`config.mk`:
```
export PLATFORM = ihp-sg13g2
export DESIGN_NAME = mem_lsu_flat
export DESIGN_NICKNAME = d
export VERILOG_FILES = /design/src/rtl/mem_lsu_if.sv /design/src/rtl/mem_lsu.sv /design/src/flat_wrapper.sv
export SDC_FILE = /design/constraint.sdc
export NUM_CORES = 1
export LEC_CHECK = 0
export CORE_UTILIZATION = 40
export DETAILED_ROUTE_END_ITERATION = 10
export DONT_BUFFER_PORTS = 1
export PLACE_DENSITY = 0.66
export SLEW_MARGIN = 20
export SYNTH_ARGS = -nofsm -noshare
export SYNTH_HDL_FRONTEND = slang
export SYNTH_SLANG_ARGS = --single-unit
```
`constraint.sdc`:
```
create_clock -name clk -period 1.5 [get_ports clk]
set_clock_uncertainty 0.05 [all_clocks]
set_input_delay 0.3 -clock clk [delete_from_list [all_inputs] [get_ports clk]]
set_output_delay 0.3 -clock clk [all_outputs]
set_load 0.02 [all_outputs]
```
`src/rtl/mem_lsu_if.sv`:
```
// Request, writeback and narrow memory-port signals of the load/store unit.
// slave is the LSU view; master is the requester/memory side.
interface mem_lsu_if #(
  parameter int ADDR_W     = 32,
  parameter int PORT_BYTES = 1
);
  logic                    req_valid;
  logic                    req_ready;
  logic                    req_store;
  logic [1:0]              req_size;
  logic                    req_unsigned;
  logic [ADDR_W-1:0]       req_addr;
  logic [31:0]             req_wdata;
  logic [4:0]              req_rd;

  logic                    wb_valid;
  logic [4:0]              wb_rd;
  logic [31:0]             wb_data;
  logic                    done;
  logic                    misalign;

  logic                    mem_re;
  logic [ADDR_W-1:0]       mem_raddr;
  logic [8*PORT_BYTES-1:0] mem_rdata;
  logic                    mem_we;
  logic [ADDR_W-1:0]       mem_waddr;
  logic [8*PORT_BYTES-1:0] mem_wdata;
  logic [PORT_BYTES-1:0]   mem_wmask;

  modport slave (
    input  req_valid, req_store, req_size, req_unsigned, req_addr, req_wdata, req_rd,
    input  mem_rdata,
    output req_ready, wb_valid, wb_rd, wb_data, done, misalign,
    output mem_re, mem_raddr, mem_we, mem_waddr, mem_wdata, mem_wmask
  );

  modport master (
    output req_valid, req_store, req_size, req_unsigned, req_addr, req_wdata, req_rd,
    output mem_rdata,
    input  req_ready, wb_valid, wb_rd, wb_data, done, misalign,
    input  mem_re, mem_raddr, mem_we, mem_waddr, mem_wdata, mem_wmask
  );
endinterface

```
`src/rtl/mem_lsu.sv`:
```
// Load/store engine: splits each access into beats on a PORT_BYTES-wide memory port,
// waits RD_LAT cycles per load beat and returns a sign/zero-extended writeback.
module mem_lsu #(
  parameter int ADDR_W     = 32,
  parameter int PORT_BYTES = 1,
  parameter int RD_LAT     = 2
) (
  input  logic     clk,
  input  logic     rst,
  mem_lsu_if.slave bus
);
  // state | meaning
  // IDLE  | ready for a request
  // ISSUE | one read or write strobe for the current beat
  // WAIT  | read latency countdown, data sampled when it expires
  // FIN   | done pulse, writeback for loads
  // FAULT | done + misalign pulse, no memory access
  typedef enum logic [2:0] {IDLE, ISSUE, WAIT, FIN, FAULT} state_t;

  localparam int PW = 8 * PORT_BYTES;

  state_t            state, state_nxt;
  logic              op_store, op_uns;
  logic [2:0]        nbytes;
  logic [ADDR_W-1:0] addr;
  logic [7:0]        wbytes [4];
  logic [7:0]        data [4];
  logic [4:0]        rd;
  logic [1:0]        beat;
  logic [2:0]        lat_cnt;

  logic              req_mis, last_beat, beat_done;
  logic [2:0]        req_nbytes;
  logic [4:0]        beat_off;
  logic [ADDR_W-1:0] beat_addr;
  logic [PW-1:0]     wlanes;
  logic [PORT_BYTES-1:0] wmask;
  logic [31:0]       data_w, ext_w;

  always_comb begin
    req_nbytes = 3'd4;
    case (bus.req_size)
      2'd0:    req_nbytes = 3'd1;
      2'd1:    req_nbytes = 3'd2;
      default: req_nbytes = 3'd4;
    endcase
  end

  assign req_mis   = (bus.req_size == 2'd1 && bus.req_addr[0]) ||
                     (bus.req_size[1] && bus.req_addr[1:0] != 2'b00);
  assign beat_off  = 5'(beat) * 5'(PORT_BYTES);
  assign beat_addr = addr + ADDR_W'(beat_off);
  assign last_beat = (beat_off + 5'(PORT_BYTES)) >= {2'b00, nbytes};
  assign beat_done = (state == ISSUE && op_store) || (state == WAIT && lat_cnt == 3'd0);
  assign data_w    = {data[3], data[2], data[1], data[0]};

  // Lanes beyond the access size carry no data and are masked off.
  always_comb begin
    wlanes = '0;
    wmask  = '0;
    for (int k = 0; k < PORT_BYTES; k++) begin
      if ((beat_off + 5'(k)) < {2'b00, nbytes}) begin
        wmask[k]          = 1'b1;
        wlanes[8*k +: 8]  = wbytes[2'(beat_off + 5'(k))];
      end
    end
  end

  always_comb begin
    ext_w = data_w;
    case (nbytes)
      3'd1:    ext_w = op_uns ? {24'b0, data_w[7:0]}  : {{24{data_w[7]}}, data_w[7:0]};
      3'd2:    ext_w = op_uns ? {16'b0, data_w[15:0]} : {{16{data_w[15]}}, data_w[15:0]};
      default: ext_w = data_w;
    endcase
  end

  always_ff @(posedge clk or negedge rst) begin
    if (!rst) state <= IDLE;
    else      state <= state_nxt;
  end

  always_comb begin
    state_nxt     = state;
    bus.req_ready = 1'b0;
    bus.mem_re    = 1'b0;
    bus.mem_raddr = '0;
    bus.mem_we    = 1'b0;
    bus.mem_waddr = '0;
    bus.mem_wdata = '0;
    bus.mem_wmask = '0;
    bus.done      = 1'b0;
    bus.misalign  = 1'b0;
    bus.wb_valid  = 1'b0;
    bus.wb_rd     = '0;
    bus.wb_data   = '0;
    unique case (state)
      IDLE: begin
        bus.req_ready = 1'b1;
        if (bus.req_valid) state_nxt = req_mis ? FAULT : ISSUE;
      end
      ISSUE: begin
        if (op_store) begin
          bus.mem_we    = 1'b1;
          bus.mem_waddr = beat_addr;
          bus.mem_wdata = wlanes;
          bus.mem_wmask = wmask;
          state_nxt     = last_beat ? FIN : ISSUE;
        end else begin
          bus.mem_re    = 1'b1;
          bus.mem_raddr = beat_addr;
          state_nxt     = WAIT;
        end
      end
      WAIT: begin
        if (lat_cnt == 3'd0) state_nxt = last_beat ? FIN : ISSUE;
      end
      FIN: begin
        bus.done = 1'b1;
        if (!op_store) begin
          bus.wb_valid = 1'b1;
          bus.wb_rd    = rd;
          bus.wb_data  = ext_w;
        end
        state_nxt = IDLE;
      end
      FAULT: begin
        bus.done     = 1'b1;
        bus.misalign = 1'b1;
        state_nxt    = IDLE;
      end
      default: state_nxt = IDLE;
    endcase
  end

  always_ff @(posedge clk or negedge rst) begin
    if (!rst) begin
      op_store <= 1'b0;
      op_uns   <= 1'b0;
      nbytes   <= 3'd0;
      addr     <= '0;
      rd       <= '0;
      beat     <= '0;
      lat_cnt  <= '0;
      for (int i = 0; i < 4; i++) begin
        wbytes[i] <= '0;
        data[i]   <= '0;
      end
    end else if (state == IDLE && bus.req_valid) begin
      op_store <= bus.req_store;
      op_uns   <= bus.req_unsigned;
      nbytes   <= req_nbytes;
      addr     <= bus.req_addr;
      rd       <= bus.req_rd;
      beat     <= '0;
      lat_cnt  <= '0;
      for (int i = 0; i < 4; i++) begin
        wbytes[i] <= bus.req_wdata[8*i +: 8];
        data[i]   <= '0;
      end
    end else begin
      // Count includes the strobe cycle, so WAIT lasts exactly RD_LAT cycles.
      if (state == ISSUE && !op_store)            lat_cnt <= 3'(RD_LAT - 1);
      else if (state == WAIT && lat_cnt != 3'd0)  lat_cnt <= lat_cnt - 3'd1;
      if (state == WAIT && lat_cnt == 3'd0) begin
        for (int k = 0; k < PORT_BYTES; k++) begin
          if ((beat_off + 5'(k)) < {2'b00, nbytes})
            data[2'(beat_off + 5'(k))] <= bus.mem_rdata[8*k +: 8];
        end
      end
      if (beat_done) beat <= beat + 2'd1;
    end
  end
endmodule

```
`src/flat_wrapper.sv`:
```
// flat-port wrapper written by rule: the top's interface ports become plain ports
module mem_lsu_flat 
#(
  parameter int ADDR_W     = 32,
  parameter int PORT_BYTES = 1,
  parameter int RD_LAT     = 2
)
  (clk, rst, bus_req_valid, bus_req_store, bus_req_size, bus_req_unsigned, bus_req_addr, bus_req_wdata, bus_req_rd, bus_mem_rdata, bus_req_ready, bus_wb_valid, bus_wb_rd, bus_wb_data, bus_done, bus_misalign, bus_mem_re, bus_mem_raddr, bus_mem_we, bus_mem_waddr, bus_mem_wdata, bus_mem_wmask);
  mem_lsu_if #(.ADDR_W(ADDR_W), .PORT_BYTES(PORT_BYTES)) bus_i ();
  input  logic clk;
  input  logic rst;
  input wire logic [$bits(bus_i.req_valid)-1:0] bus_req_valid;
  input wire logic [$bits(bus_i.req_store)-1:0] bus_req_store;
  input wire logic [$bits(bus_i.req_size)-1:0] bus_req_size;
  input wire logic [$bits(bus_i.req_unsigned)-1:0] bus_req_unsigned;
  input wire logic [$bits(bus_i.req_addr)-1:0] bus_req_addr;
  input wire logic [$bits(bus_i.req_wdata)-1:0] bus_req_wdata;
  input wire logic [$bits(bus_i.req_rd)-1:0] bus_req_rd;
  input wire logic [$bits(bus_i.mem_rdata)-1:0] bus_mem_rdata;
  output wire logic [$bits(bus_i.req_ready)-1:0] bus_req_ready;
  output wire logic [$bits(bus_i.wb_valid)-1:0] bus_wb_valid;
  output wire logic [$bits(bus_i.wb_rd)-1:0] bus_wb_rd;
  output wire logic [$bits(bus_i.wb_data)-1:0] bus_wb_data;
  output wire logic [$bits(bus_i.done)-1:0] bus_done;
  output wire logic [$bits(bus_i.misalign)-1:0] bus_misalign;
  output wire logic [$bits(bus_i.mem_re)-1:0] bus_mem_re;
  output wire logic [$bits(bus_i.mem_raddr)-1:0] bus_mem_raddr;
  output wire logic [$bits(bus_i.mem_we)-1:0] bus_mem_we;
  output wire logic [$bits(bus_i.mem_waddr)-1:0] bus_mem_waddr;
  output wire logic [$bits(bus_i.mem_wdata)-1:0] bus_mem_wdata;
  output wire logic [$bits(bus_i.mem_wmask)-1:0] bus_mem_wmask;
  assign bus_i.req_valid = bus_req_valid;
  assign bus_i.req_store = bus_req_store;
  assign bus_i.req_size = bus_req_size;
  assign bus_i.req_unsigned = bus_req_unsigned;
  assign bus_i.req_addr = bus_req_addr;
  assign bus_i.req_wdata = bus_req_wdata;
  assign bus_i.req_rd = bus_req_rd;
  assign bus_i.mem_rdata = bus_mem_rdata;
  assign bus_req_ready = bus_i.req_ready;
  assign bus_wb_valid = bus_i.wb_valid;
  assign bus_wb_rd = bus_i.wb_rd;
  assign bus_wb_data = bus_i.wb_data;
  assign bus_done = bus_i.done;
  assign bus_misalign = bus_i.misalign;
  assign bus_mem_re = bus_i.mem_re;
  assign bus_mem_raddr = bus_i.mem_raddr;
  assign bus_mem_we = bus_i.mem_we;
  assign bus_mem_waddr = bus_i.mem_waddr;
  assign bus_mem_wdata = bus_i.mem_wdata;
  assign bus_mem_wmask = bus_i.mem_wmask;
  mem_lsu #(.ADDR_W(ADDR_W), .PORT_BYTES(PORT_BYTES), .RD_LAT(RD_LAT)) u_core (.clk(clk), .rst(rst), .bus(bus_i));
endmodule
```
`ihp-sg13g2_excerpts/config.mk`:
```
# Excerpt of ihp-sg13g2/config.mk
# The design's config.mk overrides what is set with ?=.
export DONT_USE_CELLS += \
sg13g2_lgcp_1 \
sg13g2_sighold \
sg13g2_slgcp_1 \
sg13g2_dfrbp_2
export MIN_ROUTING_LAYER    ?= Metal2
export MAX_ROUTING_LAYER    ?= Metal5
```
`ihp-sg13g2_excerpts/tech.lef`:
```
# Excerpt of ihp-sg13g2/lef/sg13g2_tech.lef
LAYER Metal2
  TYPE ROUTING ;
  DIRECTION VERTICAL ;
  PITCH 0.48 ;
  WIDTH 0.20 ;
END Metal2
LAYER Metal3
  TYPE ROUTING ;
  DIRECTION HORIZONTAL ;
  PITCH 0.42 ;
  WIDTH 0.20 ;
END Metal3
LAYER Metal4
  TYPE ROUTING ;
  DIRECTION VERTICAL ;
  PITCH 0.48 ;
  WIDTH 0.20 ;
END Metal4
LAYER Metal5
  TYPE ROUTING ;
  DIRECTION HORIZONTAL ;
  PITCH 0.42 ;
  WIDTH 0.20 ;
END Metal5
# Excerpt of ihp-sg13g2/lef/sg13g2_stdcell.lef
SITE CoreSite
  CLASS CORE ;
  SIZE 0.48 BY 3.78 ;
END CoreSite
```
`ihp-sg13g2_excerpts/setRC.tcl`:
```
# Excerpt of ihp-sg13g2/setRC.tcl
# kohm/um and pF/um, for estimates until the routed wires are extracted.
set_layer_rc -layer Metal2 -resistance 2.53519E-03 -capacitance 1.69121E-04
set_layer_rc -layer Metal3 -resistance 1.54329E-03 -capacitance 1.82832E-04
set_layer_rc -layer Metal4 -resistance 6.31424E-04 -capacitance 1.66454E-04
set_layer_rc -layer Metal5 -resistance 6.84051E-04 -capacitance 8.57431E-05
set_wire_rc -signal -resistance 2.07259E-03 -capacitance 1.73072E-04
set_wire_rc -clock -resistance 2.48603E-03 -capacitance 1.44812E-04
```
`ihp-sg13g2_excerpts/cells.lib`:
```
/* Parts of the Liberty data used for synthesis and timing (excerpt, values as in the source). It
   holds, for a selection of cell families, the type with the most total area after synthesis of run
   1. It also covers part of the worst setup path after synthesis of run 1. Some of that path's arcs
   have their delay table, with only the index points near the path's slews and loads. Everything
   else is left out. */
/* ihp-sg13g2/lib/sg13g2_stdcell_typ_1p20V_25C.lib */
library (sg13g2_stdcell_typ_1p20V_25C) {
  delay_model : table_lookup;
  capacitive_load_unit (1,pf);
  leakage_power_unit : "1pW";
  time_unit : "1ns";
  voltage_unit : "1V";
  nom_temperature : 25;
  nom_voltage : 1.2;
  operating_conditions (sg13g2_stdcell_typ_1p20V_25C) {
    process : 1;
    temperature : 25;
    voltage : 1.2;
  }
  lu_table_template (TIMING_DELAY_7x7ds1) {
    variable_1 : input_net_transition;
    variable_2 : total_output_net_capacitance;
  }
  cell (sg13g2_a21oi_1) {
    area : 9.072;
    pin (Y) {
      direction : "output";
      function : "!((A1*A2)+B1)";
      timing () {
        related_pin : "A2";
        timing_sense : negative_unate;
        timing_type : combinational;
        cell_rise (TIMING_DELAY_7x7ds1) {
          index_1 ("0.0186, 0.0966");
          index_2 ("0.001, 0.0234, 0.039");
          values ( \
            "0.0549455, 0.186451, 0.276798", \
            "0.0831245, 0.219637, 0.310125" \
          );
        }
      }
    }
    pin (A1) {
      direction : "input";
      capacitance : 0.00301392;
    }
    pin (A2) {
      direction : "input";
      capacitance : 0.00304949;
    }
    pin (B1) {
      direction : "input";
      capacitance : 0.00287829;
    }
  }
  cell (sg13g2_and4_1) {
    area : 14.5152;
    pin (X) {
      direction : "output";
      function : "(A*B*C*D)";
      timing () {
        related_pin : "B";
        timing_sense : positive_unate;
        timing_type : combinational;
        cell_rise (TIMING_DELAY_7x7ds1) {
          index_1 ("0.0186, 0.0966");
          index_2 ("0.001, 0.0234");
          values ( \
            "0.127583, 0.210797", \
            "0.157046, 0.240545" \
          );
        }
      }
    }
    pin (A) {
      direction : "input";
      capacitance : 0.00236977;
    }
    pin (B) {
      direction : "input";
      capacitance : 0.00249579;
    }
    pin (C) {
      direction : "input";
      capacitance : 0.00249119;
    }
    pin (D) {
      direction : "input";
      capacitance : 0.00249915;
    }
  }
  cell (sg13g2_dfrbpq_1) {
    area : 48.9888;
    cell_leakage_power : 510.516;
    pin (Q) {
      direction : "output";
      function : "IQ";
      timing () {
        related_pin : "CLK";
        timing_sense : non_unate;
        timing_type : rising_edge;
        cell_rise (TIMING_DELAY_7x7ds1) {
          index_1 ("0.0186, 0.0966");
          index_2 ("0.001, 0.0234");
          values ( \
            "0.156312, 0.221556", \
            "0.193883, 0.259702" \
          );
        }
      }
    }
    pin (CLK) {
      direction : "input";
      capacitance : 0.00276968;
    }
    pin (D) {
      direction : "input";
      capacitance : 0.00141962;
    }
    pin (RESET_B) {
      direction : "input";
      capacitance : 0.00508666;
    }
    ff (IQ,IQN) {
      clear : "RESET_B'";
      clocked_on : "CLK";
      next_state : "D";
    }
  }
  cell (sg13g2_mux2_1) {
    area : 18.144;
    cell_leakage_power : 246.339;
    pin (X) {
      direction : "output";
      function : "(!S*A0)+(S*A1)";
    }
    pin (A0) {
      direction : "input";
      capacitance : 0.00278055;
    }
    pin (A1) {
      direction : "input";
      capacitance : 0.00288461;
    }
    pin (S) {
      direction : "input";
      capacitance : 0.00505031;
    }
  }
  cell (sg13g2_nand2_1) {
    area : 7.2576;
    cell_leakage_power : 81.2456;
    pin (Y) {
      direction : "output";
      function : "!(A*B)";
    }
    pin (A) {
      direction : "input";
      capacitance : 0.00288593;
    }
    pin (B) {
      direction : "input";
      capacitance : 0.00297812;
    }
  }
  cell (sg13g2_or3_1) {
    area : 12.7008;
    pin (X) {
      direction : "output";
      function : "(A+B+C)";
      timing () {
        related_pin : "C";
        timing_sense : positive_unate;
        timing_type : combinational;
        cell_fall (TIMING_DELAY_7x7ds1) {
          index_1 ("0.0186, 0.0966");
          index_2 ("0.001, 0.0234, 0.039");
          values ( \
            "0.11264, 0.18736, 0.225768", \
            "0.141305, 0.216676, 0.254781" \
          );
        }
      }
    }
    pin (A) {
      direction : "input";
      capacitance : 0.00259423;
    }
    pin (B) {
      direction : "input";
      capacitance : 0.00252763;
    }
    pin (C) {
      direction : "input";
      capacitance : 0.00240308;
    }
  }
}
```
* Word-level counts from Yosys, hierarchy flattened
Cells that the tools add are included.
** Cells by class
- Add/sub/neg operators :: 4
- Order comparisons :: 4
- Equal/unequal tests :: 9
- Multiplexer cells :: 46
- Bitwise operators :: 1
- Reduce and logical (&&, ||, !) cells :: 23
** Operator list (number)
- two-way mux 32 bit :: 11
- one-hot mux 32 bit (2 select lines) :: 1
- two-way mux 8 bit :: 6
- adder 32 x 2 -> 32 bit :: 1
- bitwise mux 32 bit :: 1
- two-way mux 3 bit :: 7
- binary-select mux 8 bit (select 2 bit) :: 1
- demux 8 bit (select 2 bit) :: 1
- two-way mux 1 bit :: 11
- two-way mux 5 bit :: 2
- equality test 3 x 2 -> 1 bit, second input constant :: 3
- one-hot mux 3 bit (3 select lines) :: 1
- logical AND 1 bit :: 8
- nonzero test 2 bit :: 4
- equality test 3 x 1 -> 1 bit, second input constant :: 2
- logical NOT 3 bit :: 2
- two-way mux 2 bit :: 3
- one-hot mux 3 bit (2 select lines) :: 1
- nonzero test 3 bit :: 2
- >= comparator 5 x 3 -> 1 bit :: 1
- inequality test 2 bit, second input constant :: 2
- AND reduction 2 bit :: 2
- adder 2 x 1 -> 3 bit, second input constant :: 1
- equality test 3 bit, second input constant :: 1
- 11 further kinds :: 12
** Storage, ports and cells
- Register bits after elaboration :: 114
- Input port bits :: 84
- Logic and storage cells :: 103

* Longest topological paths before layout
Gate-level depths: netlist of run 1.
- Word-level depth :: 9
- Mapped depth :: 8
- Gate-level depth less buffers :: 6

* Worst setup path after synthesis of run 1
No wires, ideal clock.
- Path kind :: reg-to-output
- Start :: register u_core.addr[17]
- End :: output port bus_mem_raddr[26]
- Arrival :: 1.170 ns
- Data required time :: 1.150 ns
- Setup slack :: -0.020 ns
- Cell stages (with the launch flop) :: 7
- Buffers on the path :: 1
- Cell sequence :: dfrbpq_1 and4_1 buf_8 nand4_1 or4_1 or3_1 a21oi_1
** On the way
- Longest elaborated chain between the ends :: 3
** RTL lines
- from (decl) :: line mem_lsu.sv:25 : logic [ADDR_W-1:0] addr;
- from (signal assigned) :: line mem_lsu.sv:153 : addr <= bus.req_addr;
- adder 32 x 2 -> 32 bit :: line mem_lsu.sv:52 : assign beat_addr = addr + ADDR_W'(beat_off);
- two-way mux 32 bit :: line mem_lsu.sv:103 : if (op_store) begin
- two-way mux 32 bit :: line mem_lsu.sv:97 : unique case (state)
- to (decl) :: line flat_wrapper.sv:27 : output wire logic [$bits(bus_i.mem_raddr)-1:0] bus_mem_raddr;
No other way between the ends.

* Final worst setup path of run 1
- Start :: register u_core.addr[20]
- End :: output port bus_mem_waddr[26]
** On the way
- Longest elaborated chain between the ends :: 3
** RTL lines
- adder 32 x 2 -> 32 bit :: line mem_lsu.sv:52
- two-way mux 32 bit :: line mem_lsu.sv:103
- two-way mux 32 bit :: line mem_lsu.sv:97
- to (decl) :: line flat_wrapper.sv:29 : output wire logic [$bits(bus_i.mem_waddr)-1:0] bus_mem_waddr;
No other way between the ends.

* Use of the excerpt's cells after synthesis of run 1
** Cells by type
- dfrbpq_1 :: number 114, area of all instances 5584.7 um^2
- mux2_1 :: number 76, area of all instances 1378.9 um^2
- nand2_1 :: number 91, area of all instances 660.4 um^2
- a21oi_1 :: number 59, area of all instances 535.2 um^2
- and4_1 :: number 5, area of all instances 72.6 um^2
- or3_1 :: number 2, area of all instances 25.4 um^2
- types not in the excerpt (28) :: number 320, area of all instances 3378.3 um^2
- all cells :: number 667, area of all instances 11635.6 um^2

* Slew, load and delay along the worst setup path after synthesis of run 1
No wires, ideal clock.
** Launch
- Path kind :: reg-to-output
- Clock arrival at the launching flip-flop :: 0.0000 ns
** Arc by arc
- dfrbpq_1 :: arc CLK -> Q, transitions rise -> rise, input transition 0.0000 ns, fanout 5, output load 0.0173 pF, arc delay 0.1948 ns, arrival at the output 0.1948 ns
- and4_1 :: arc B -> X, transitions rise -> rise, input transition 0.0798 ns, fanout 1, output load 0.0087 pF, arc delay 0.1794 ns, arrival at the output 0.3742 ns
- buf_8 :: arc A -> X, transitions rise -> rise, input transition 0.0610 ns, fanout 8, output load 0.0239 pF, arc delay 0.0855 ns, arrival at the output 0.4596 ns
- nand4_1 :: arc D -> Y, transitions rise -> fall, input transition 0.0273 ns, fanout 2, output load 0.0081 pF, arc delay 0.1420 ns, arrival at the output 0.6016 ns
- or4_1 :: arc C -> X, transitions fall -> fall, input transition 0.1305 ns, fanout 4, output load 0.0118 pF, arc delay 0.2434 ns, arrival at the output 0.8450 ns
- or3_1 :: arc C -> X, transitions fall -> fall, input transition 0.0705 ns, fanout 2, output load 0.0060 pF, arc delay 0.1485 ns, arrival at the output 0.9935 ns
- a21oi_1 :: arc A2 -> Y, transitions fall -> rise, input transition 0.0436 ns, fanout 1, output load 0.0200 pF, arc delay 0.1769 ns, arrival at the output 1.1704 ns
** At the end point
- Arrival :: 1.1704 ns
- Data required time :: 1.1500 ns
- Setup slack :: -0.0204 ns

==> results of run 1 <==
state kept, by name, indices dropped and copies added, names as in the netlist:
register         flops
u_core.addr         32
u_core.beat          2
u_core.data         32
u_core.lat_cnt       3
u_core.nbytes        3
u_core.op_store      1
u_core.op_uns        1
u_core.rd            5
u_core.state         3
u_core.wbytes       32
logic make-up (layout without fill, tap and decap cells):
| family | count (synthesis) | in the layout | share of synthesized area, % |
|---|---|---|---|
| buffers and inverters | 74 | 394 | 5.58 |
| muxes | 84 | 84 | 14.5 |
| AOI/OAI and AO/OA | 81 | 81 | 6.55 |
| DFF | 114 | 114 | 48.0 |
| and+or+nand+nor | 283 | 283 | 21.5 |
| xor gates and xnor gates | 31 | 31 | 3.87 |
repair_timing:
action,CTS,global route
endpoints found under the setup margin,112,145
setup buffers,34,32
hold buffers,34,26
pin swaps,62,63
gates resized for setup,174,78
gates cloned,0,0
endpoints found under the hold margin,44,27
final timing paths:
check	start	slack, ns	end
setup / recovery	u_core.addr[20]	-0.44	bus_mem_waddr[26]
hold / removal	rst	0.007	u_core.data[26]
setup reg to reg	u_core.state[1]	0.08	u_core.data[10]
hold reg to reg	u_core.data[27]	0.24	u_core.data[27]
max in group asynchronous	rst	1.28	u_core.wbytes[9]
min in group clk	bus_mem_rdata[3]	0.02	u_core.data[3]
per-layer routing:
| metal | track usage (%) | vias up | share of wire, % | wire length, µm |
|---|---|---|---|---|
| Metal5 | 0 | - | 0.0032 | 1 |
| Metal4 | 0.0631 | 2 | 3.7 | 1140 |
| Metal3 | 13.8 | 220 | 40 | 12500 |
| Metal2 | 24.3 | 2872 | 56 | 17200 |
| Metal1 | - | 3017 | - | - |
per-stage QoR:
stage               TNS [ns]  hold WS [ns]
floorplan            -0.0408         0.220
global placement     -0.0597         0.232
detailed placement     -1.16         0.236
CTS                   -25.13     0.0000753
global route          -37.65    -0.0000296
finish                -25.88       0.00653
cells in the final DEF (no fill, tap or decap), types with 4 or more instances in the layout:
master	Yosys	final
buf_8	2	87
a21oi_1	59	33
xnor2_1	18	18
and4_1	5	5
dfrbpq_1	114	97
a21oi_2	1	27
and2_2	0	16
nor2b_1	12	6
nor3_1	9	6
dlygate4sd3_1	0	60
buf_1	31	83
dfrbpq_2	0	17
xor2_1	13	13
buf_2	15	102
nor2_1	63	56
buf_16	0	25
inv_1	15	25
nand2_2	0	12
mux2_1	76	76
nor2b_2	1	7
and2_1	31	15
nand4_1	15	15
and3_1	7	7
or4_1	4	4
nand2_1	91	79
nand3_1	15	15
nor4_2	5	15
nor3_2	1	4
buf_4	11	8
nand3b_1	4	4
o21ai_1	14	14
nor2_2	0	7
mux4_1	8	8
power by group through the flow:
stage | sequential [mW] | clock, mW | combinational (mW)
2_1_floorplan | 6.17 | 0 | 3.03
4_1_cts | 6.35 | 4.47 | 4.97
6_report | 6.37 | 4.44 | 5.64
3_5_place_dp | 6.33 | 0 | 4.14
5_1_grt | 6.46 | 4.65 | 6.01
3_3_place_gp | 6.28 | 0 | 4.01
critical path: cells and delay by family, from the launching register on:
family,cells,cell delay [ns]
AOI/OAI and AO/OA,2,0.28
buffers and inverters,1,0.12
DFF,1,0.18
and+or+nand+nor,3,0.64
synthesized netlist by cell type (13+ instances only):
library cell,n
dfrbpq_1,114
nand4_1,15
buf_1,31
o21ai_1,14
xor2_1,13
buf_2,15
inv_1,15
xnor2_1,18
nand2_1,91
nand3_1,15
nor2_1,63
a21oi_1,59
mux2_1,76
and2_1,31
cell type report:
type | count | area, µm² | share of cell area [%]
clock buffer | 49 | 1500 | 8.64
clock inverter | 14 | 76.2 | 0.438
inverter | 15 | 118 | 0.677
multi-input combinational | 479 | 5800 | 33.3
sequential | 114 | 5620 | 32.2
timing repair buffer | 316 | 4310 | 24.7
==> run_results.csv, run 1 <==
group,metric,value,unit
timing,tightest_slew,0.320,ns
power_and_ir_drop,peakVddDrop,17.3,mV
placement,portBuffers,0,
synthesis,synth.distinct_cells,34,
timing,drv_fanout,1,
outcome,violations,"max-fanout violations, negative setup slack",
layout,finalInstanceArea,17400,µm²
layout,syn2layout_area_growth,49.7,%
synthesis,synth_warnings,1,
synthesis,syn_area_per_cell,17.4,µm²
clocking,clock_latency,0.36,ns
worst_setup_path,cp_slowest_stage_delay,0.27,ns
timing,hold_viol,0,
synthesis,synth_cells,667,
layout,layoutNonFillerInstCount,987,
placement,place.gp.congestion,0.582,
synthesis,synth_top_area_cell,"dfrbpq_1",
outcome,status,"finished with violations",
timing,min_period,1.94,ns
power_and_ir_drop,power,16.4,mW
route,finalWirelength,30800,µm
route,final_antenna_net_count,0,
worst_setup_path,path_class,"register to primary output",
floorplan,die_w,206,µm
worst_hold_path,hp-class,"input pin to async pin",
synthesis,yosys-top-cells-area,"dfrbpq_1 (48%), mux2_1 (12%), nand2_1 (5.7%)",
placement,postPlaceCellArea,12800,µm²
route,vias,6111,
synthesis,synth_top_flop_cell,"dfrbpq_1",
floorplan,io_pins,200,
floorplan,floorplan.initialDensity,41.2,%
clocking,cts_sinks,114,
layout,drive_gt1_share,33.8,%
route,dr.first_iter.drc_count,388,
synthesis,syn_nets,751,
worst_setup_path,r2r_cells,9,
floorplan,die_area,42300,µm²
floorplan,core_area,28300,µm²
timing,drv_slew,0,
worst_setup_path,critical_path.cell_chain,"and4_1 > nand4_1 > or4_1 > o21ai_1 > a21oi_1 > buf_2",
power_and_ir_drop,p_clk_share,27.0,%
timing,period_share,129,%
worst_setup_path,crit_fanout,4,
route,route.detailed.wl_per_inst,31.3,µm
clocking,h-tree-depth,5,
power_and_ir_drop,power.density,944,nW/µm²
placement,dp_cells,807,
floorplan,fp.dieH,206,µm
clocking,cts_tree,"built",
global_route,grt_pass1_wl,44700,µm
route,post-route-drc-count,0,
timing,max_slew_margin,87.2,%
synthesis,syn_area,11600,µm²
layout,postLayoutCoreUtil,61.6,%
clocking,cts-root-buf,"buf_8",
floorplan,row_count,44,
global_route,grt_max_degree,115,
layout,fillers,1308,
timing,worst_slack,-0.440,ns
placement,hpwl,21300,µm
power_and_ir_drop,p_switching,4.35,mW
global_route,grt_use_total,9.27,%
global_route,grt_pass1_vias,6134,
timing,rsz0062_at_grt,"true",
run,drv_cap,0,
synthesis,seq_area_frac_synth,48.0,%
floorplan,tap_cells,0,
worst_setup_path,endpoint_kind,"primary output",
placement,pre_cts_slack,-0.0730,ns
power_and_ir_drop,p_seq_share,38.7,%
worst_setup_path,critical-path-slowest-cell,"or4_1",
power_and_ir_drop,swShare,26.5,%
timing,setup_violations,111,
worst_setup_path,critPathLaunchType,"register",
synthesis,synth-seq-cells,114,
clocking,clk_path_buf_depth,3,
power_and_ir_drop,pwr-share-comb,34.3,%
global_route,grt_antenna_before_repair,0,
power_and_ir_drop,p_leak,868,nW
worst_setup_path,arrival,1.59,ns
layout,antenna_cells,0,
clocking,cts_buffers,49,
route,dr.pass1.iters,4,
synthesis,synth_top_area_share,48.0,%
layout,nNetsFinal,1059,
route,viasPerCell,6.19,
timing,fmax,0.516,GHz
worst_setup_path,required,1.15,ns
global_route,grt_remaining_overflow,0,
clocking,path_clk_slew,0.02,ns
power_and_ir_drop,p_int,12.1,mW
No activity file was read; power rests on OpenSTA's default activity.
==> run 2, diff against run 1 <==
--- a/config.mk
+++ b/config.mk
@@ -9,6 +9,7 @@
 export DETAILED_ROUTE_END_ITERATION = 10
 export DONT_BUFFER_PORTS = 1
 export PLACE_DENSITY = 0.66
+export SETUP_SLACK_MARGIN = 0.5
 export SLEW_MARGIN = 20
 export SYNTH_ARGS = -nofsm -noshare
 export SYNTH_HDL_FRONTEND = slang
==> run 2 against run 1 <==
  * The run still ends with max-fanout violations, negative setup slack unresolved
  * Clock power about the same
  * Sequential share of layout area down 2.4 points
  * Cell area is 8.1% higher
==> run_results.csv, run 2 (synthesis gave the netlist of run 1 again) <==
group,metric,value,unit
floorplan,row_count,44,
outcome,status,"finished with violations",
run,drv_cap,0,
route,post-route-drc-count,0,
timing,max_slew_margin,90.6,%
power_and_ir_drop,p_int,13.0,mW
layout,largestRegisters,"u_core.addr x32, u_core.data x32, u_core.wbytes x32",
layout,layoutNonFillerInstCount,970,
worst_setup_path,required,1.15,ns
route,final_antenna_net_count,0,
timing,hold_viol,0,
worst_setup_path,critical_path.cell_chain,"and4_1 > nand4_1 > or4_1 > o21ai_1 > buf_2 > a21oi_2",
timing,drv_fanout,1,
layout,final_common_cell,"dfrbpq_1",
power_and_ir_drop,p_seq_share,35.9,%
clocking,cts_tree,"built",
floorplan,die_w,206,µm
layout,postLayoutCoreUtil,66.6,%
worst_setup_path,endpoint_kind,"primary output",
timing,fmax,0.528,GHz
power_and_ir_drop,power,17.8,mW
placement,place.gp.congestion,0.575,
placement,portBuffers,0,
floorplan,io_pins,200,
clocking,clock_latency,0.37,ns
route,finalWirelength,32100,µm
power_and_ir_drop,power.density,944,nW/µm²
route,vias,5994,
timing,worst_slack,-0.392,ns
timing,period_share,126,%
worst_setup_path,path_class,"register to primary output",
placement,dp_cells,711,
timing,setup_violations,149,
worst_setup_path,cp_slowest_stage_delay,0.28,ns
route,route.detailed.wl_per_inst,33.1,µm
worst_setup_path,arrival,1.54,ns
layout,syn2layout_area_growth,61.9,%
power_and_ir_drop,swShare,27.1,%
global_route,grt_remaining_overflow,0,
power_and_ir_drop,pwr-share-comb,39.0,%
power_and_ir_drop,p_leak,824,nW
clocking,cts-root-buf,"buf_8",
clocking,h-tree-depth,5,
layout,final_cell_mix,"dfrbpq_1 (91), buf_8 (90), buf_1 (87)",
layout,fillers,1171,
global_route,grt_antenna_before_repair,0,
layout,drive_gt1_share,45.9,%
floorplan,fp.dieH,206,µm
route,viasPerCell,6.18,
timing,min_period,1.89,ns
global_route,grt_pass1_wl,45600,µm
worst_setup_path,critical-path-slowest-cell,"or4_1",
route,dr.pass1.iters,4,
route,dr.first_iter.drc_count,301,
worst_setup_path,critPathLaunchType,"register",
placement,hpwl,20900,µm
clocking,path_clk_slew,0.03,ns
worst_setup_path,r2r-end,"u_core.data[9]",
clocking,clk_path_buf_depth,3,
worst_setup_path,reg2reg_slack,-0.09,ns
worst_hold_path,hp-class,"input pin to async pin",
global_route,grt_use_total,9.53,%
power_and_ir_drop,p_switching,4.82,mW
timing,tns,-26.06,ns
worst_setup_path,r2r_cells,13,
worst_setup_path,crit-reg2reg-launch,"u_core.state[2]",
global_route,grt_pass1_vias,5998,
timing,rsz0062_at_grt,"true",
floorplan,floorplan.initialDensity,41.2,%
placement,pre_cts_slack,-0.0603,ns
clocking,cts_buffers,49,
outcome,violations,"max-fanout violations, negative setup slack",
floorplan,die_area,42300,µm²
timing,tightest_slew,0.235,ns
floorplan,core_area,28300,µm²
global_route,grt_max_degree,115,
worst_setup_path,crit_fanout,4,
power_and_ir_drop,p_clk_share,25.1,%
layout,antenna_cells,0,
timing,drv_slew,0,
power_and_ir_drop,peakVddDrop,11.2,mV
floorplan,tap_cells,0,
clocking,cts_sinks,114,
layout,nNetsFinal,1042,
[run 2: per-stage QoR]
stage / hold WS (ns) / area, µm²
after global placement: 0.232 / 12800
final: 0.00145 / 18800
after global routing: 0.0000109 / 18800
after detailed placement: 0.240 / 12800
after floorplan: 0.217 / 13100
after CTS: 0.000193 / 17100
[run 2: cell type report]
type	instances	area [µm²]	area share [%]
clock inverters	14	76.2	0.405
clock buffers	49	1500	7.99
multi-input cells	479	6370	33.8
repair buffers	299	5120	27.2
inverters	15	143	0.761
flip-flops and latches	114	5630	29.9
[run 2: critical path, delay by kind of cell, from the launching register on]
family          cells  cell delay [ns]
flops               1             0.18
buf+inv             1             0.12
compound gates      2             0.23
simple gates        3             0.65
[run 2: worst max path at each step]
stage                    startpoint                end  slack, ns  cells past startpoint
finish               u_core.addr[8]  bus_mem_raddr[26]      -0.39                      6
global route        u_core.addr[20]  bus_mem_raddr[23]      -0.48                      7
CTS                  u_core.addr[8]  bus_mem_raddr[25]      -0.40                      5
detailed placement   u_core.addr[7]  bus_mem_waddr[26]      -0.06                      5
global placement     u_core.addr[8]  bus_mem_waddr[26]       0.02                      5
floorplan           u_core.addr[20]  bus_mem_raddr[26]       0.07                      6
[run 2: metal layers]
layer | track usage (%) | up-vias | wire length [µm]
Metal3 | 15.1 | 163 | 13700
Metal5 | 0 | - | 52
Metal1 | - | 2985 | -
Metal4 | 0.305 | 3 | 1090
Metal2 | 23.7 | 2843 | 17300
[run 2: what timing repair did]
action,CTS,global route
setup buffers,78,43
endpoints found under the hold margin,59,35
resized for setup,184,115
setup endpoints to repair,230,230
pin swaps,102,76
hold buffers,43,32
[run 2: power groups by stage]
stage	combinational, mW	clock (mW)	sequential, mW
2_1_floorplan	4.06	0	6.21
3_3_place_gp	4.19	0	6.32
3_5_place_dp	4.28	0	6.37
4_1_cts	5.84	4.48	6.35
5_1_grt	7.31	4.69	6.48
6_report	6.93	4.47	6.38
==> run 3, diff against run 2 <==
--- a/config.mk
+++ b/config.mk
@@ -5,6 +5,7 @@
 export SDC_FILE = /design/constraint.sdc
 export NUM_CORES = 1
 export LEC_CHECK = 0
+export CORE_MARGIN = 20
 export CORE_UTILIZATION = 40
 export DETAILED_ROUTE_END_ITERATION = 10
 export DONT_BUFFER_PORTS = 1
==> run 3 against run 2 <==
  * The run ends with negative hold slack, max-fanout violations, negative setup slack unresolved
  * Critical path depth increased by 15
  * Worst hold slack got worse by 0.0045 ns
  * Highest routed layer unchanged
  * Critical endpoint is now u_core.state[1]
  * Clock-buffer cell count unchanged
  * Global-route usage decreased by 0.21 points
  * Sequential power increased by 0.8%
  * Register-to-register slack got worse by 0.36 ns
  * Worst setup slack got worse by 0.057 ns
==> run_results.csv, run 3 (synthesis gave the netlist of run 1 again) <==
group,metric,value,unit
outcome,status,"finished with violations",
outcome,violations,"negative hold slack, max-fanout violations, negative setup slack",
placement,hpwl,21200,µm
global_route,grt_antenna_before_repair,0,
worst_setup_path,crit_fanout,5,
power_and_ir_drop,power,17.6,mW
floorplan,die_area,44300,µm²
worst_setup_path,critical-path-top-delay-family,"buffers and inverters",
run,drv_cap,0,
layout,final_common_cell,"dfrbpq_1",
route,route.detailed.wl_per_inst,35.4,µm
clocking,cts_sinks,114,
floorplan,floorplan.initialDensity,41.2,%
timing,fmax,0.513,GHz
timing,rsz0062_at_grt,"true",
worst_hold_path,hp-class,"input pin to async pin",
layout,syn2layout_area_growth,59.8,%
route,vias,5990,
worst_setup_path,r2r-end,"u_core.state[1]",
worst_setup_path,crit-reg2reg-launch,"u_core.beat[1]",
worst_setup_path,crit_top_cell,"buf_1",
clocking,h-tree-depth,5,
route,viasPerCell,6.27,
floorplan,fp.dieH,211,µm
global_route,grt_max_degree,115,
placement,portBuffers,0,
clocking,cts_buffers,49,
floorplan,core_area,28300,µm²
route,dr.pass1.iters,4,
layout,drive_gt1_share,45.4,%
route,post-route-drc-count,0,
layout,nNetsFinal,1027,
timing,min_period,1.95,ns
worst_setup_path,required,1.69,ns
layout,final_cell_mix,"dfrbpq_1 (92), buf_1 (87), buf_8 (78)",
timing,hold_viol,6,
clocking,clock_latency,0.37,ns
global_route,grt_use_total,9.33,%
layout,largestRegisters,"u_core.addr x32, u_core.data x32, u_core.wbytes x32",
floorplan,die_w,211,µm
worst_setup_path,arrival,2.14,ns
floorplan,io_pins,200,
worst_setup_path,critical-path-slowest-cell,"dfrbpq_2",
worst_setup_path,critPathLaunchType,"register",
layout,fillers,1184,
worst_setup_path,path_class,"register to register",
clocking,cts_tree,"built",
route,finalWirelength,33800,µm
timing,hold_ws,-0.00309,ns
timing,drv_slew,0,
floorplan,tap_cells,0,
placement,pre_cts_slack,-0.0212,ns
power_and_ir_drop,p_leak,835,nW
placement,place.gp.congestion,0.582,
worst_setup_path,reg2reg_slack,-0.45,ns
worst_setup_path,endpoint_kind,"register",
timing,setup_violations,145,
global_route,grt_pass1_wl,46500,µm
global_route,grt_remaining_overflow,0,
global_route,grt_pass1_vias,5886,
worst_setup_path,r2r_cells,21,
clocking,cts-root-buf,"buf_8",
timing,drv_fanout,1,
timing,max_slew_margin,91.0,%
worst_setup_path,cp.buffers_inverters,16,
power_and_ir_drop,power.density,948,nW/µm²
floorplan,row_count,44,
timing,period_share,130,%
power_and_ir_drop,peakVddDrop,16.7,mV
timing,tightest_slew,0.227,ns
layout,antenna_cells,0,
clocking,clk_path_buf_depth,3,
route,dr.first_iter.drc_count,340,
worst_setup_path,critical_path.cell_chain,"buf_2 > buf_8 > nand2b_2 > buf_2 > buf_2 > buf_1 > buf_1 > buf_1 > buf_1 > buf_2 > buf_1 > buf_1 > buf_1 > buf_1 > buf_1 > buf_1 > buf_1 > nand2_2 > nand3_1 > nand3b_1 > a21oi_1",
clocking,path_clk_slew,0.02,ns
timing,worst_slack,-0.449,ns
route,final_antenna_net_count,0,
worst_setup_path,cp_slowest_stage_delay,0.20,ns
run 3: changes by cell type in the layout (fill, tap and decap cells not counted), sizes merged:
| cell | previous run | this run |
|---|---|---|
| dlygate4sd3 | 75 | 68 |
| buf | 273 | 265 |
run 3: power breakdown:
| part | internal, mW | switching (mW) |
|---|---|---|
| clock | 3.18 | 1.28 |
| combinational | 3.75 | 2.98 |
| sequential | 5.83 | 0.601 |
run 3: stage by stage:
step	std cells	cell area [µm²]	utilization, %	hold WS (ns)	setup TNS, ns
2_1_floorplan	667	13100	-	0.217	0
3_3_place_gp	713	12800	45.2	0.232	0
3_5_place_dp	714	12800	45.2	0.237	-0.115
4_1_cts	899	17100	60.5	0.000170	-23.03
5_1_grt	955	18600	65.8	-0.00457	-45.14
6_report	955	18600	65.8	-0.00309	-31.28
run 3: layer usage:
| metal | vias up | routed length (µm) | track usage, % |
|---|---|---|---|
| Metal4 | 3 | 1410 | 0.308 |
| Metal5 | - | 24 | 0 |
| Metal2 | 2820 | 18300 | 24.0 |
| Metal3 | 210 | 14100 | 14.2 |
| Metal1 | 2957 | - | - |
run 3: timing repair:
item / in CTS / in global routing
gates resized for setup: 199 / 90
pin swaps: 85 / 63
endpoints found under the hold margin: 59 / 25
hold buffers: 43 / 25
endpoints found under the setup margin: 229 / 230
setup buffers: 79 / 31
run 3: layout make-up:
cell class / instances / area, µm² / area share, %
multi-input combinational: 479 / 6370 / 34.2
sequential: 114 / 5620 / 30.3
timing repair buffer: 284 / 4870 / 26.2
clock buffer: 49 / 1500 / 8.09
inverter: 15 / 145 / 0.781
clock inverter: 14 / 76.2 / 0.410
run 3: worst max path at each step:
stage | from | endpoint | cells after the start
after CTS | u_core.addr[8] | bus_mem_waddr[25] | 5
final | u_core.beat[1] | u_core.state[1] | 21
after detailed placement | u_core.addr[8] | bus_mem_waddr[25] | 5
after floorplan | u_core.addr[20] | bus_mem_raddr[26] | 6
after global placement | u_core.addr[8] | bus_mem_raddr[26] | 5
after global routing | u_core.beat[1] | u_core.state[1] | 21
